<file path="src/rtl/bcd_digit_formatter_pkg.sv">
`default_nettype none
// ============================================================================
// Module   : bcd_pkg
// Brief    : Shared types and helpers for the BCD digit formatter.
// Revision : 1.0 - initial release
// ============================================================================
package bcd_pkg;

    localparam int NIBBLE_W = 4;

    typedef enum logic [1:0] {
        ST_IDLE   = 2'd0,
        ST_SHIFT  = 2'd1,
        ST_COMMIT = 2'd2
    } fmt_state_t;

    // Number of decimal digits needed to show 2^width-1.
    function automatic int dec_digits(input int width);
        longint unsigned v;
        int              n;
        if (width >= 64) begin
            return (width * 30103) / 100000 + 1;
        end
        v = (64'd1 << width) - 64'd1;
        n = 1;
        while (v >= 64'd10) begin
            v = v / 64'd10;
            n = n + 1;
        end
        return n;
    endfunction

endpackage
`default_nettype wire

</file>
<file path="src/rtl/bcd_dabble_step.sv">
`default_nettype none
// ============================================================================
// Module   : bcd_dabble_step
// Brief    : One double-dabble iteration: add-3 adjust on every BCD digit,
//            then shift the whole register left by one.
// Revision : 1.0 - initial release
// ============================================================================
module bcd_dabble_step
    import bcd_pkg::*;
#(
    parameter int WIDTH  = 16,
    parameter int DIGITS = 5
) (
    input  logic [NIBBLE_W*DIGITS+WIDTH-1:0] i_shreg,
    output logic [NIBBLE_W*DIGITS+WIDTH-1:0] o_shreg
);

    logic [NIBBLE_W*DIGITS+WIDTH-1:0] w_adj;

    assign w_adj[WIDTH-1:0] = i_shreg[WIDTH-1:0];

    // BCD field sits above the binary field; digit i starts at WIDTH + 4i.
    for (genvar gi = 0; gi < DIGITS; gi++) begin : g_adj
        localparam int c_LO = WIDTH + NIBBLE_W * gi;
        logic [NIBBLE_W-1:0] w_nib;
        assign w_nib = i_shreg[c_LO +: NIBBLE_W];
        assign w_adj[c_LO +: NIBBLE_W] = (w_nib >= 4'd5) ? (w_nib + 4'd3) : w_nib;
    end

    assign o_shreg = w_adj << 1;

endmodule
`default_nettype wire

</file>
<file path="src/rtl/bcd_digit_formatter.sv">
`default_nettype none
// ============================================================================
// Module   : bcd_digit_formatter
// Brief    : Binary-to-digit formatter feeding a row of hex_driver instances,
//            decimal (iterative double-dabble) or raw hex, with LZ blanking.
// Revision : 1.0 - initial release
// ============================================================================
module bcd_digit_formatter
    import bcd_pkg::*;
#(
    parameter int WIDTH  = 16,
    parameter int DIGITS = 5
) (
    input  logic                       clk,
    input  logic                       reset,
    input  logic                       in_valid,
    output logic                       in_ready,
    input  logic [WIDTH-1:0]           in_data,
    input  logic                       in_hex,
    input  logic                       in_blank_lz,
    output logic [NIBBLE_W*DIGITS-1:0] digit,
    output logic [DIGITS-1:0]          digit_en,
    output logic                       out_valid
);

    localparam int c_BCD_W = NIBBLE_W * DIGITS;
    localparam int c_SR_W  = c_BCD_W + WIDTH;
    localparam int c_CNT_W = $clog2(WIDTH + 1);

    if (DIGITS < dec_digits(WIDTH)) begin : g_digits_check
        $error("bcd_digit_formatter: DIGITS too small for WIDTH");
    end

    fmt_state_t           r_state;
    fmt_state_t           w_state_nxt;
    logic [c_SR_W-1:0]    r_shreg;
    logic [c_SR_W-1:0]    w_shreg_step;
    logic [c_CNT_W-1:0]   r_cnt;
    logic                 r_blank;
    logic [c_BCD_W-1:0]   r_digit;
    logic [DIGITS-1:0]    r_digit_en;
    logic                 r_out_valid;
    logic [c_BCD_W-1:0]   w_hex_val;
    logic [c_BCD_W-1:0]   w_bcd;
    logic [DIGITS-1:0]    w_digit_en;
    logic                 w_accept;

    assign in_ready = (r_state == ST_IDLE);
    assign w_accept = in_valid && in_ready;

    if (WIDTH >= c_BCD_W) begin : g_hex_trunc
        assign w_hex_val = in_data[c_BCD_W-1:0];
    end else begin : g_hex_ext
        assign w_hex_val = {{(c_BCD_W-WIDTH){1'b0}}, in_data};
    end

    bcd_dabble_step #(
        .WIDTH  (WIDTH),
        .DIGITS (DIGITS)
    ) u_step (
        .i_shreg (r_shreg),
        .o_shreg (w_shreg_step)
    );

    // Hex values are parked in the BCD field so COMMIT has a single source.
    assign w_bcd = r_shreg[c_SR_W-1 -: c_BCD_W];

    assign w_digit_en[0] = 1'b1;
    for (genvar gi = 1; gi < DIGITS; gi++) begin : g_blank
        assign w_digit_en[gi] = !r_blank || (|w_bcd[c_BCD_W-1:NIBBLE_W*gi]);
    end

    always_ff @(posedge clk) begin
        if (reset) begin
            r_state <= ST_IDLE;
        end else begin
            r_state <= w_state_nxt;
        end
    end

    always_comb begin
        w_state_nxt = r_state;
        case (r_state)
            ST_IDLE: begin
                if (w_accept) begin
                    w_state_nxt = in_hex ? ST_COMMIT : ST_SHIFT;
                end
            end
            ST_SHIFT: begin
                if (r_cnt == c_CNT_W'(1)) begin
                    w_state_nxt = ST_COMMIT;
                end
            end
            ST_COMMIT: w_state_nxt = ST_IDLE;
            default:   w_state_nxt = ST_IDLE;
        endcase
    end

    always_ff @(posedge clk) begin
        if (reset) begin
            r_shreg     <= '0;
            r_cnt       <= '0;
            r_blank     <= 1'b0;
            r_digit     <= '0;
            r_digit_en  <= '1;
            r_out_valid <= 1'b0;
        end else begin
            r_out_valid <= 1'b0;
            case (r_state)
                ST_IDLE: begin
                    if (w_accept) begin
                        r_blank <= in_blank_lz;
                        r_cnt   <= c_CNT_W'(WIDTH);
                        if (in_hex) begin
                            r_shreg <= {w_hex_val, {WIDTH{1'b0}}};
                        end else begin
                            r_shreg <= {{c_BCD_W{1'b0}}, in_data};
                        end
                    end
                end
                ST_SHIFT: begin
                    r_shreg <= w_shreg_step;
                    r_cnt   <= r_cnt - c_CNT_W'(1);
                end
                ST_COMMIT: begin
                    r_digit     <= w_bcd;
                    r_digit_en  <= w_digit_en;
                    r_out_valid <= 1'b1;
                end
                default: ;
            endcase
        end
    end

    assign digit     = r_digit;
    assign digit_en  = r_digit_en;
    assign out_valid = r_out_valid;

endmodule
`default_nettype wire

</file>
<file path="config.mk">
export PLATFORM = asap7
export DESIGN_NAME = bcd_digit_formatter
export DESIGN_NICKNAME = d
export VERILOG_FILES = /design/src/rtl/bcd_digit_formatter_pkg.sv /design/src/rtl/bcd_dabble_step.sv /design/src/rtl/bcd_digit_formatter.sv
export SDC_FILE = /design/constraint.sdc
export NUM_CORES = 1
export LEC_CHECK = 0
export ABC_AREA = 1
export BUFFER_PORTS_ARGS = -buffer_cell BUFx2_ASAP7_75t_R
export CAP_MARGIN = 20
export CORE_MARGIN = 1
export CORE_UTILIZATION = 50
export CORNER = BC
export DETAILED_ROUTE_END_ITERATION = 6
export PLACE_DENSITY_LB_ADDON = 0.1
export SYNTH_ARGS = -nofsm -noshare
export SYNTH_HDL_FRONTEND = slang
export SYNTH_SLANG_ARGS = --single-unit
</file>
<file path="constraint.sdc">
# times in ps, capacitances in fF
create_clock -name clk -period 220 [get_ports clk]
set_input_delay 11 -clock clk [delete_from_list [all_inputs] [get_ports clk]]
set_output_delay 11 -clock clk [all_outputs]
set_load 0.5 [all_outputs]
</file>
### Word level (Yosys, flattened, before mapping)

Cells that the tools add are included.

| word-level totals | value |
|---|---|
| register bits | 69 |
| input bits | 21 |
| output and inout bits | 27 |

| operators by class | value |
|---|---|
| $add $sub $neg | 6 |
| magnitude comparators | 5 |
| equal/unequal tests | 5 |
| muxes and demuxes | 15 |
| reductions and logical operators | 15 |

Operators by type and width:

| kind | number |
|---|---|
| $pmux W36 S2 | 1 |
| $mux W36 | 1 |
| $mux W32 | 1 |
| $ge A4 B3 Y1 const B | 5 |
| $add A4 B2 Y4 const B | 4 |
| $mux W4 | 4 |
| $reduce_or A16 Y1 | 1 |
| $reduce_or A12 Y1 | 1 |
| $pmux W5 S2 | 1 |
| $reduce_or A8 Y1 | 1 |
| $mux W2 | 3 |
| $reduce_and A2 Y1 | 3 |
| $eq A5 B1 Y1 const B | 1 |
| $mux W5 | 1 |
| $sub A5 B1 Y5 const B | 1 |
| $logic_or A1 B1 Y1 | 4 |
| $pmux W2 S2 | 1 |
| $reduce_or A4 Y1 | 1 |
| $add A3 B2 Y3 const B | 1 |
| $mux W3 | 1 |
| $eq A2 B1 Y1 const B | 1 |
| $eq A2 B2 Y1 const B | 1 |
| $logic_not A2 Y1 | 1 |
| $ne A2 B1 Y1 const B | 1 |
| 5 further kinds | 5 |

### Logic depth before layout (Yosys ltp)

Gate-level depths: netlist of the first run.

| logic depth | value |
|---|---|
| depth after elaboration | 4 |
| depth in mapped cells | 7 |
| depth with buffers taken out | 6 |

### Cells and area by module

Synthesis of the first run repeated with hierarchy kept, for this count alone.

| second synthesis, totals | value |
|---|---|
| cell total of the unflattened synthesis | 516 |
| area, all modules | 62.169 um2 |

By module, submodules not included:

| module | times used | cells each | area an instance (um2) |
|---|---|---|---|
| bcd_digit_formatter | 1 | 419 | 52.357 |
| bcd_dabble_step | 1 | 97 | 9.812 |

### Least setup slack after synthesis of the first run

No wires, ideal clock.

| path | value |
|---|---|
| path type | reg-to-reg |
| start | register r_state[0] |
| end | register r_shreg[27] |
| setup time | 15.4 ps |
| arrival | 155.0 ps |
| required time | 204.6 ps |
| slack | 49.7 ps |
| stages on the path, launching flop included | 8 |
| path buffers | 1 |
| clock period less this slack | 170.3 ps |
| path through | DFFHQNx1 -> INVx3 -> NAND2x2 -> NAND2x2 -> INVx4 -> BUFx6f -> AO21x1 -> AOI21x1 |

| between the ends | value |
|---|---|
| word-level cells in the longest chain between the ends | 4 |
| elaborated cells on any way between the ends | 7 |

Ends and longest elaborated chain:

| item | RTL line | RTL |
|---|---|---|
| start: declaration | bcd_digit_formatter.sv:34 | `fmt_state_t r_state;` |
| start signal: assignment | bcd_digit_formatter.sv:77 | `r_state <= w_state_nxt;` |
| $logic_not A2 Y1 | bcd_digit_formatter.sv:48, bcd_digit_formatter.sv:109 |  |
| $logic_and A1 B1 Y1 | bcd_digit_formatter.sv:49 | `assign w_accept = in_valid && in_ready;` |
| $ne A2 B1 Y1 (no source line) | n/a |  |
| $reduce_and A2 Y1 (no source line) | n/a |  |
| end signal: assignment | bcd_digit_formatter.sv:115 | `r_shreg <= {w_hex_val, {WIDTH{1'b0}}};` |
| end signal: assignment | bcd_digit_formatter.sv:117 | `r_shreg <= {{c_BCD_W{1'b0}}, in_data};` |
| end signal: assignment | bcd_digit_formatter.sv:122 | `r_shreg <= w_shreg_step;` |
| end: declaration | bcd_digit_formatter.sv:36 | `logic [c_SR_W-1:0] r_shreg;` |

Parallel ways exist; a longest one is shown, timed or not.
A chain may end at the register's enable or synchronous reset.

### Worst setup path after layout of the first run

| path | value |
|---|---|
| start | register r_state[0] |
| end | register r_cnt[4] |

| between the ends | value |
|---|---|
| word-level cells in the longest chain between the ends | 4 |
| elaborated cells on any way between the ends | 7 |

Ends and longest elaborated chain:

| item | RTL line | RTL |
|---|---|---|
| $logic_not A2 Y1 | bcd_digit_formatter.sv:48, bcd_digit_formatter.sv:109 |  |
| $logic_and A1 B1 Y1 | bcd_digit_formatter.sv:49 |  |
| $ne A2 B1 Y1 (no source line) | n/a |  |
| $reduce_and A2 Y1 (no source line) | n/a |  |
| end signal: assignment | bcd_digit_formatter.sv:113 | `r_cnt <= c_CNT_W'(WIDTH);` |
| end signal: assignment | bcd_digit_formatter.sv:123 | `r_cnt <= r_cnt - c_CNT_W'(1);` |
| end: declaration | bcd_digit_formatter.sv:38 | `logic [c_CNT_W-1:0] r_cnt;` |

Parallel ways exist; a longest one is shown, timed or not.

==> impl_metrics.csv, run 1 <==
group,metric,value,unit
setup_path,cpMostUsedCell,"NAND2x2",
clock_network,clkTransAtPathRegs,26,ps
timing,fin_tns_setup,0,ps
power,p_leak,37.6,nW
setup_path,worst-endpoint-arrival,228,ps
drt,wire_per_inst,1.63,um
power,ir_drop,6.11,mV
place,globalplace.congestion,0.531,
setup_path,crit_type,"register to register",
clock_network,clock_path_buffers,2,
power,powerDensity,19500,nW/um2
timing,finalCritPeriodShare,0.872,
layout,syn_to_final_growth,13.4,%
drt,firstDrtPassIters,4,
drt,wl_m2,445,um
global_route,grt_pass1_vias,3698,
setup_path,cp_slowest_cell,"DFFHQNx1",
setup_path,cp.required,256,ps
logic_synthesis,synth_cells,470,
place,io_buffers,46,
timing,fin_crit,192,ps
layout,insertedDiodeCount,0,
setup_path,max_stage_delay,46,ps
global_route,grt_use_total,0.0780,
die,dieArea,158,um2
clock_network,cts_tree,"built",
timing,skew,3.70,ps
clock_network,cts-resized-gates,0,
setup_path,rr_startpoint,"r_state[0]",
clock_network,clock_sinks,69,
timing,maxSlewHeadroom,0.623,
logic_synthesis,synth_area_per_cell,0.119,um2
layout,fillCellCount,615,
setup_path,critPathCaptureType,"register",
run,drv_cap,0,
timing,fmaxAchievable,5210,MHz
timing,setup_viol_count_final,0,
clock_network,htreeDepth,3,
die,num_rows,38,
layout,finish.instance_area,63.4,um2
drt,drt_iter0_markers,67,
setup_path,worstPathCellList,"INVx3, NAND2x2, NAND2x2, BUFx3, NAND2x1, OR2x2, AOI21x1",
die,io-pin-count,48,
layout,multi_input_area,30.0,um2
clock_network,holdBufCountCts,24,
die,start_util,0.517,
die,dieHeight,12.6,um
logic_synthesis,synthFlopType,"DFFHQNx1",
die,die_x,12.6,um
timing,final_hold_viol_count,0,
setup_path,crit_path_max_fanout,27,
die,coreArea,108,um2
global_route,grt_max_degree,48,
timing,slew_viol_final,0,
layout,final_layout_size_suffix_gt1_frac,0.372,
global_route,grt_overflow,0,
setup_path,cp-start-kind,"register",
timing,worst_pin_slew,121,ps
outcome,status,"finished, final reports clean",
place,place_area,59.9,um2
logic_synthesis,synth.net_count,491,
power,p_total,1.23,mW
drt,m4_length,58,um
worst_hold_path,hold_class,"primary input to register",
timing,rsz0062_at_grt,"no",
logic_synthesis,ys_seq_elements,69,
place,hpwl,705,um
worst_hold_path,min-delay-start,"in_data[2]",
drt,via_count,3931,
clock_network,postCtsSetupBuffers,0,
clock_network,cts_made_buffers,9,
drt,drc,0,
logic_synthesis,ys_seq_area_frac,0.360,
logic_synthesis,synth_area,55.9,um2
logic_synthesis,async_reset_ff_frac,0,
global_route,grt_pass1_wl,1.65,mm
layout,seqCellArea,20.1,um2
logic_synthesis,ys_warn_count,1,
layout,fin_nets,553,
clock_network,insertion_delay,46,ps
drt,ant_nets,0,
setup_path,worstSetupStartpoint,"r_state[0]",
clock_network,root_buffer,"BUFx2",
drt,via_per_inst,6.41,
logic_synthesis,synth.distinct_cells,26,
drt,wl,999,um
drt,dr_wl_m3,455,um
==> routing by layer <==
metal / GRT usage / vias up / share of wire
M1: - / 1657 / -
M2: 0.187 / 2113 / 0.45
M3: 0.144 / 129 / 0.46
M4: 0.0202 / 32 / 0.058
M5: 0.0310 / 0 / 0.040
M6: 0 / 0 / 0
M7: 0 / - / 0
==> layout by cell type, fill, tap and decap left out, types with 4 or more instances in the layout <==
cell and count:
AO21x1 50, NAND2x1 31, OAI21x1 16, NOR3x1 4
INVx1 70, BUFx3 7, NOR2x1 25, AND2x2 9
AOI21x1 48, DFFHQNx1 69, AND3x1 18, OR2x2 4
BUFx2 82, OA21x2 81
==> final timing paths <==
kind / slack [ps] / depth (start not counted) / to
worst max-delay path: 28 / 7 / r_cnt[4]
worst min-delay path: 3 / 5 / r_shreg[18]
worst max register to register: 28 / 7 / r_cnt[4]
worst min register to register: 47 / 2 / digit[9]
==> report_power, final <==
part	internal (mW)	total [mW]	switching (mW)
Sequential	0.532	0.564	0.0325
Clock	0.148	0.320	0.173
Combinational	0.165	0.350	0.185
Total	0.845	1.23	0.390
==> synthesized netlist by cell type (2+ instances only) <==
| cell type | number | area (um2) |
|---|---|---|
| OA21x2 | 81 | 8.27 |
| INVx1 | 70 | 3.06 |
| DFFHQNx1 | 69 | 20.1 |
| AO21x1 | 50 | 4.37 |
| AOI21x1 | 48 | 5.60 |
| NAND2x1 | 31 | 2.71 |
| NOR2x1 | 25 | 2.19 |
| BUFx2 | 22 | 1.60 |
| AND3x1 | 18 | 1.57 |
| OAI21x1 | 16 | 1.87 |
| AND2x2 | 9 | 0.787 |
| BUFx3 | 4 | 0.350 |
| NOR3x1 | 4 | 0.642 |
| OR2x2 | 4 | 0.350 |
| NAND2x2 | 3 | 0.437 |
| XOR2x2 | 3 | 0.481 |
| BUFx4f | 2 | 0.233 |
| BUFx6f | 2 | 0.292 |
| NAND3x1 | 2 | 0.321 |
==> metrics by stage <==
stage | utilization | hold WS, ps | cells | setup slack, ps
after floorplan | - | 13.1 | 470 | 49.7
after global placement | 0.554 | 28.1 | 571 | 37.2
after detailed placement | 0.554 | 28.3 | 571 | 33.2
after global routing | 0.587 | 0.00586 | 613 | 21.0
after CTS | 0.585 | 0.640 | 611 | 30.6
final | 0.587 | 2.56 | 613 | 28.2
==> logic make-up after synthesis <==
kind of cell	share of synthesized area
AND/OR/NAND/NOR	0.163
buffers and inverters	0.103
AO/OA/AOI/OAI	0.365
XOR/XNOR	0.00861
flip-flops	0.360
other	0.000782
==> worst max-delay path: cells and delay by family, from the launching register on <==
| family | cells | cell delay (ps) |
|---|---|---|
| AND/OR/NAND/NOR | 4 | 71 |
| AO/OA/AOI/OAI | 1 | 8 |
| buffers and inverters | 2 | 50 |
| flip-flops | 1 | 46 |
==> area by class of cell <==
class | count | share of cell area
timing repair buffer | 81 | 0.0971
sequential | 69 | 0.318
tap | 76 | 0.0350
clock buffer | 14 | 0.0225
tie | 1 | 0.000690
clock inverter | 2 | 0.00230
inverter | 73 | 0.0518
multi-input combinational | 297 | 0.473
==> sequential cells by signal, indices dropped and copies added, names as in the netlist <==
register	flops
r_shreg	36
digit	20
r_cnt	5
digit_en	4
r_state	2
out_valid	1
r_blank	1
No activity file was read; power rests on OpenSTA's default activity.
==> inputs of run 2 (changes only) <==
Settings changed: CELL_PAD_IN_SITES_DETAIL_PLACEMENT set to 1, CELL_PAD_IN_SITES_GLOBAL_PLACEMENT set to 1, CORE_UTILIZATION 50 to 46.
==> run 2 against run 1 <==
  * Core utilization decreased by 4.4 points
  * Routed wire length increased by 8.1%
  * Clock skew decreased by 0.76 ps
  * First-iteration DRC count decreased by 12%
  * Largest power group unchanged
  * Highest routed layer unchanged
==> impl_metrics.csv, run 2 (synthesized netlist as in run 1, its figures left out) <==
group,metric,value,unit
run,drv_cap,0,
die,num_rows,40,
clock_network,postCtsSetupBuffers,0,
layout,fin_util,0.542,
global_route,grt_pass1_vias,4005,
layout,largest_reg_flops,36,
timing,finalCritPeriodShare,0.875,
power,p_leak,38.4,nW
place,io_buffers,46,
setup_path,rr_startpoint,"r_state[0]",
worst_hold_path,min_to,"r_shreg[23]",
setup_path,cp-start-kind,"register",
layout,syn_to_final_growth,14.8,%
drt,wl,1.08,mm
layout,top_register,"r_shreg",
worst_hold_path,min-delay-start,"in_data[7]",
setup_path,crit_type,"register to register",
die,io-pin-count,48,
clock_network,htreeDepth,3,
drt,drt_iter0_markers,59,
setup_path,reg2reg_depth,7,
global_route,grt_overflow,0,
place,globalplace.congestion,0.519,
global_route,grt_pass1_wl,1.82,mm
clock_network,insertion_delay,47,ps
drt,drc,0,
drt,via_count,3984,
drt,wire_per_inst,1.75,um
setup_path,crit_path_max_fanout,27,
worst_hold_path,hold_depth,5,
drt,m4_length,64,um
die,dieArea,170,um2
timing,fmaxAchievable,5190,MHz
setup_path,r2r_slack,27,ps
global_route,grt_use_total,0.0831,
layout,final_cell_mix,"81 x OA21x2, 71 x BUFx2, 70 x INVx1, 69 x DFFHQNx1, 50 x AO21x1",
drt,wl_m2,480,um
power,ir_drop,9.44,mV
clock_network,cts-resized-gates,0,
setup_path,cp.required,254,ps
layout,fillCellCount,871,
place,hpwl,770,um
timing,skew,2.94,ps
clock_network,clkTransAtPathRegs,17,ps
layout,final_common_cell,"OA21x2",
layout,insertedDiodeCount,0,
timing,fin_crit,193,ps
timing,fin_tns_setup,0,ps
timing,maxSlewHeadroom,0.624,
drt,via_per_inst,6.46,
die,coreArea,118,um2
layout,fin_nets,553,
timing,final_hold_viol_count,0,
clock_network,clock_path_buffers,2,
clock_network,cts_tree,"built",
timing,setup_viol_count_final,0,
drt,dr_wl_m3,495,um
outcome,status,"finished, final reports clean",
setup_path,critPathCaptureType,"register",
power,powerDensity,21300,nW/um2
layout,final_layout_size_suffix_gt1_frac,0.372,
drt,ant_nets,0,
worst_hold_path,hold_class,"primary input to register",
timing,slew_viol_final,0,
die,start_util,0.472,
drt,firstDrtPassIters,3,
clock_network,clock_sinks,69,
drt,top_layer,"M5",
timing,worst_pin_slew,120,ps
die,dieHeight,13.0,um
timing,rsz0062_at_grt,"no",
clock_network,cts_made_buffers,9,
global_route,grt_max_degree,48,
setup_path,worst-endpoint-arrival,227,ps
die,die_x,13.0,um
setup_path,r2r-end,"r_cnt[4]",
clock_network,root_buffer,"BUFx4",
## run 2: final cells by class
class | instances | area [um2] | area share
Tie cell | 1 | 0.0437 | 0.000682
Inverter | 73 | 3.28 | 0.0511
Multi-Input combinational cell | 297 | 30.0 | 0.467
Sequential cell | 69 | 20.1 | 0.313
Timing Repair Buffer | 81 | 6.07 | 0.0945
Tap cell | 80 | 2.33 | 0.0363
Clock buffer | 16 | 2.36 | 0.0368
## run 2: worst max path at each step
stage | from | endpoint | cells past startpoint
floorplan | r_state[0] | r_shreg[27] | 7
global placement | r_state[0] | r_cnt[4] | 7
detailed placement | r_state[0] | r_cnt[4] | 7
CTS | r_state[0] | r_cnt[4] | 7
global route | r_state[0] | r_cnt[4] | 7
finish | r_state[0] | r_cnt[4] | 7
## run 2: through the flow
step           setup WS (ps)  power (mW)  cells  hold WS, ps  instance area [um2]
5_1_grt                 21.7        1.41    617        0.766                 64.2
2_1_floorplan           49.7       0.880    470         13.1                 55.9
3_3_place_gp            41.9       0.921    577         28.0                 60.1
6_report                27.4        1.37    617         2.44                 64.2
4_1_cts                 32.6        1.37    617        0.545                 64.2
3_5_place_dp            37.6       0.925    577         28.2                 60.1
## run 2: critical path, stage by stage (launching register included)
cell      delay [ps]
DFFHQNx1          57
INVx3             14
NAND2x2           12
NAND2x2           13
BUFx3             31
NAND2x1           15
OR2x2             21
AOI21x1            8
## run 2: metal layers
layer,global-route usage,vias up
M7,0,-
M6,0,0
M5,0.0289,0
M4,0.0242,34
M3,0.157,128
M2,0.197,2165
M1,-,1657
## run 2: power breakdown
| part | total (mW) | switching, mW | internal, mW |
|---|---|---|---|
| clock | 0.448 | 0.172 | 0.276 |
| sequential | 0.567 | 0.0332 | 0.534 |
| combinational | 0.350 | 0.186 | 0.164 |
## run 2: repair_timing
| action | in CTS | in global routing |
|---|---|---|
| endpoints found under the hold margin | 23 | 0 |
| setup endpoints to repair | 0 | 0 |
| hold buffers | 24 | 0 |
==> inputs of run 3 (changes only) <==
Settings changed: REMOVE_ABC_BUFFERS set to 1.
==> run 3 against run 2 <==
  * Via count shrank 1.3%
  * Die area is the same
  * Sequential cell count is the same
  * Sequential share of layout area grew 0.24 points
  * Register-to-register slack is essentially flat
  * First-iteration DRC count grew 17%
  * Clock skew grew 0.077 ps
  * Worst hold slack gained 0.17 ps
  * Routed wire length grew 2.3%
  * Final cell count shrank 0.16%
  * Combinational power is essentially flat
  * Core utilization shrank 0.42 points
==> impl_metrics.csv, run 3 (synthesized netlist as in run 1, its figures left out) <==
group,metric,value,unit
drt,drc,0,
power,powerDensity,20200,nW/um2
clock_network,cts-resized-gates,0,
layout,finish.instance_area,63.7,um2
clock_network,root_buffer,"BUFx4",
timing,setup_viol_count_final,0,
layout,final_cell_mix,"81 x OA21x2, 71 x BUFx2, 70 x INVx1, 69 x DFFHQNx1, 50 x AO21x1",
global_route,grt_pass1_vias,3913,
layout,insertedDiodeCount,0,
place,globalplace.congestion,0.517,
drt,ant_nets,0,
timing,skew,3.02,ps
clock_network,insertion_delay,47,ps
timing,fmaxAchievable,5170,MHz
layout,syn_to_final_growth,13.9,%
drt,wl,1.11,mm
clock_network,htreeDepth,3,
clock_network,clock_sinks,69,
global_route,grt_use_total,0.0849,
drt,dr_wl_m3,528,um
layout,final_common_cell,"OA21x2",
timing,worst_pin_slew,123,ps
worst_hold_path,hold_class,"primary input to register",
outcome,status,"finished, final reports clean",
setup_path,rr_startpoint,"r_state[0]",
drt,drt_iter0_markers,69,
global_route,grt_max_degree,48,
layout,fillCellCount,901,
setup_path,reg2reg_depth,7,
timing,finalCritPeriodShare,0.879,
setup_path,cpLargestDelayFamily,"simple AND/OR/NAND/NOR gates",
setup_path,worstPathCellList,"INVx3, NAND2x2, NAND2x2, BUFx3, NAND2x1, OR2x2, AOI21x1",
worst_hold_path,hold_depth,5,
global_route,grt_overflow,0,
setup_path,cpMostUsedCell,"NAND2x2",
setup_path,cp_slowest_cell,"DFFHQNx1",
die,dieArea,170,um2
layout,multi_input_area,30.0,um2
timing,slew_viol_final,0,
power,p_leak,37.8,nW
setup_path,worst-endpoint-arrival,230,ps
worst_hold_path,min-delay-start,"in_data[4]",
layout,seqCellArea,20.1,um2
die,start_util,0.472,
setup_path,cp-start-kind,"register",
clock_network,clock_path_buffers,2,
die,dieHeight,13.0,um
power,ir_drop,8.13,mV
worst_hold_path,min_to,"r_shreg[20]",
setup_path,crit_path_max_fanout,27,
clock_network,cts_made_buffers,9,
die,num_rows,40,
global_route,grt_pass1_wl,1.83,mm
timing,final_hold_viol_count,0,
drt,via_count,3933,
clock_network,cts_tree,"built",
setup_path,worst-path-buf-inv,2,
place,place_area,60.1,um2
clock_network,clkTransAtPathRegs,18,ps
drt,firstDrtPassIters,3,
setup_path,max_stage_delay,44,ps
setup_path,cp.required,256,ps
die,io-pin-count,48,
drt,m4_length,63,um
power,p_total,1.29,mW
timing,fin_crit,193,ps
die,coreArea,118,um2
drt,wire_per_inst,1.79,um
layout,fin_nets,552,
layout,final_layout_size_suffix_gt1_frac,0.371,
setup_path,r2r_slack,27,ps
setup_path,critPathCaptureType,"register",
drt,wl_m2,472,um
timing,maxSlewHeadroom,0.615,
layout,largest_reg_flops,36,
die,die_x,13.0,um
setup_path,r2r-end,"r_cnt[4]",
layout,top_register,"r_shreg",
place,hpwl,776,um
setup_path,crit_type,"register to register",
run,drv_cap,0,
place,io_buffers,46,
drt,via_per_inst,6.38,
timing,rsz0062_at_grt,"no",
## run 3: where the power goes
| group | switching, mW | leakage (nW) | internal (mW) |
|---|---|---|---|
| clock | 0.178 | 1.46 | 0.191 |
| sequential | 0.0331 | 11.1 | 0.534 |
| combinational | 0.187 | 25.3 | 0.165 |
## run 3: worst max-delay path by stage
stage	from	end	slack, ps	cells past startpoint
after floorplan	r_state[1]	r_shreg[21]	-26	5
after global placement	r_state[1]	r_cnt[4]	31	6
after detailed placement	r_state[1]	r_cnt[4]	29	6
after CTS	r_state[0]	r_cnt[4]	26	7
after global routing	r_state[0]	r_cnt[4]	20	7
final	r_state[0]	r_cnt[4]	27	7
## run 3: final cells by class
| class | instances | area share |
|---|---|---|
| Clock inverter | 2 | 0.00229 |
| Tap cell | 80 | 0.0366 |
| Clock buffer | 14 | 0.0266 |
| Inverter | 73 | 0.0515 |
| Timing Repair Buffer | 80 | 0.0957 |
| Multi-Input combinational cell | 297 | 0.471 |
| Sequential cell | 69 | 0.316 |
| Tie cell | 1 | 0.000687 |
## run 3: worst reg2reg max path, stage by stage, from the launching register on
cell	delay, ps
DFFHQNx1	44
INVx3	19
NAND2x2	24
NAND2x2	19
BUFx3	33
NAND2x1	15
OR2x2	20
AOI21x1	8
## run 3: metal layers
| metal | vias to the layer above | global-route usage | share of wire |
|---|---|---|---|
| M4 | 35 | 0.0215 | 0.057 |
| M7 | - | 0 | 0 |
| M2 | 2113 | 0.190 | 0.43 |
| M3 | 130 | 0.169 | 0.48 |
| M6 | 0 | 0 | 0 |
| M1 | 1655 | - | - |
| M5 | 0 | 0.0346 | 0.037 |
## run 3: stage by stage
| stage | utilization | worst slack, ps | hold WS (ps) | TNS [ps] | instances |
|---|---|---|---|---|---|
| after global placement | 0.508 | 31.5 | 28.2 | 0 | 576 |
| final | 0.538 | 26.6 | 2.62 | 0 | 616 |
| after detailed placement | 0.508 | 28.5 | 28.3 | 0 | 576 |
| after CTS | 0.538 | 26.2 | 0.513 | 0 | 616 |
| after floorplan | - | -26.0 | 5.73 | -968 | 440 |
| after global routing | 0.538 | 19.5 | 0.714 | 0 | 616 |
## run 3: repair_timing
action	4_1_cts	5_1_grt
hold buffers	24	0
setup buffers	0	0
hold endpoints to repair	23	0
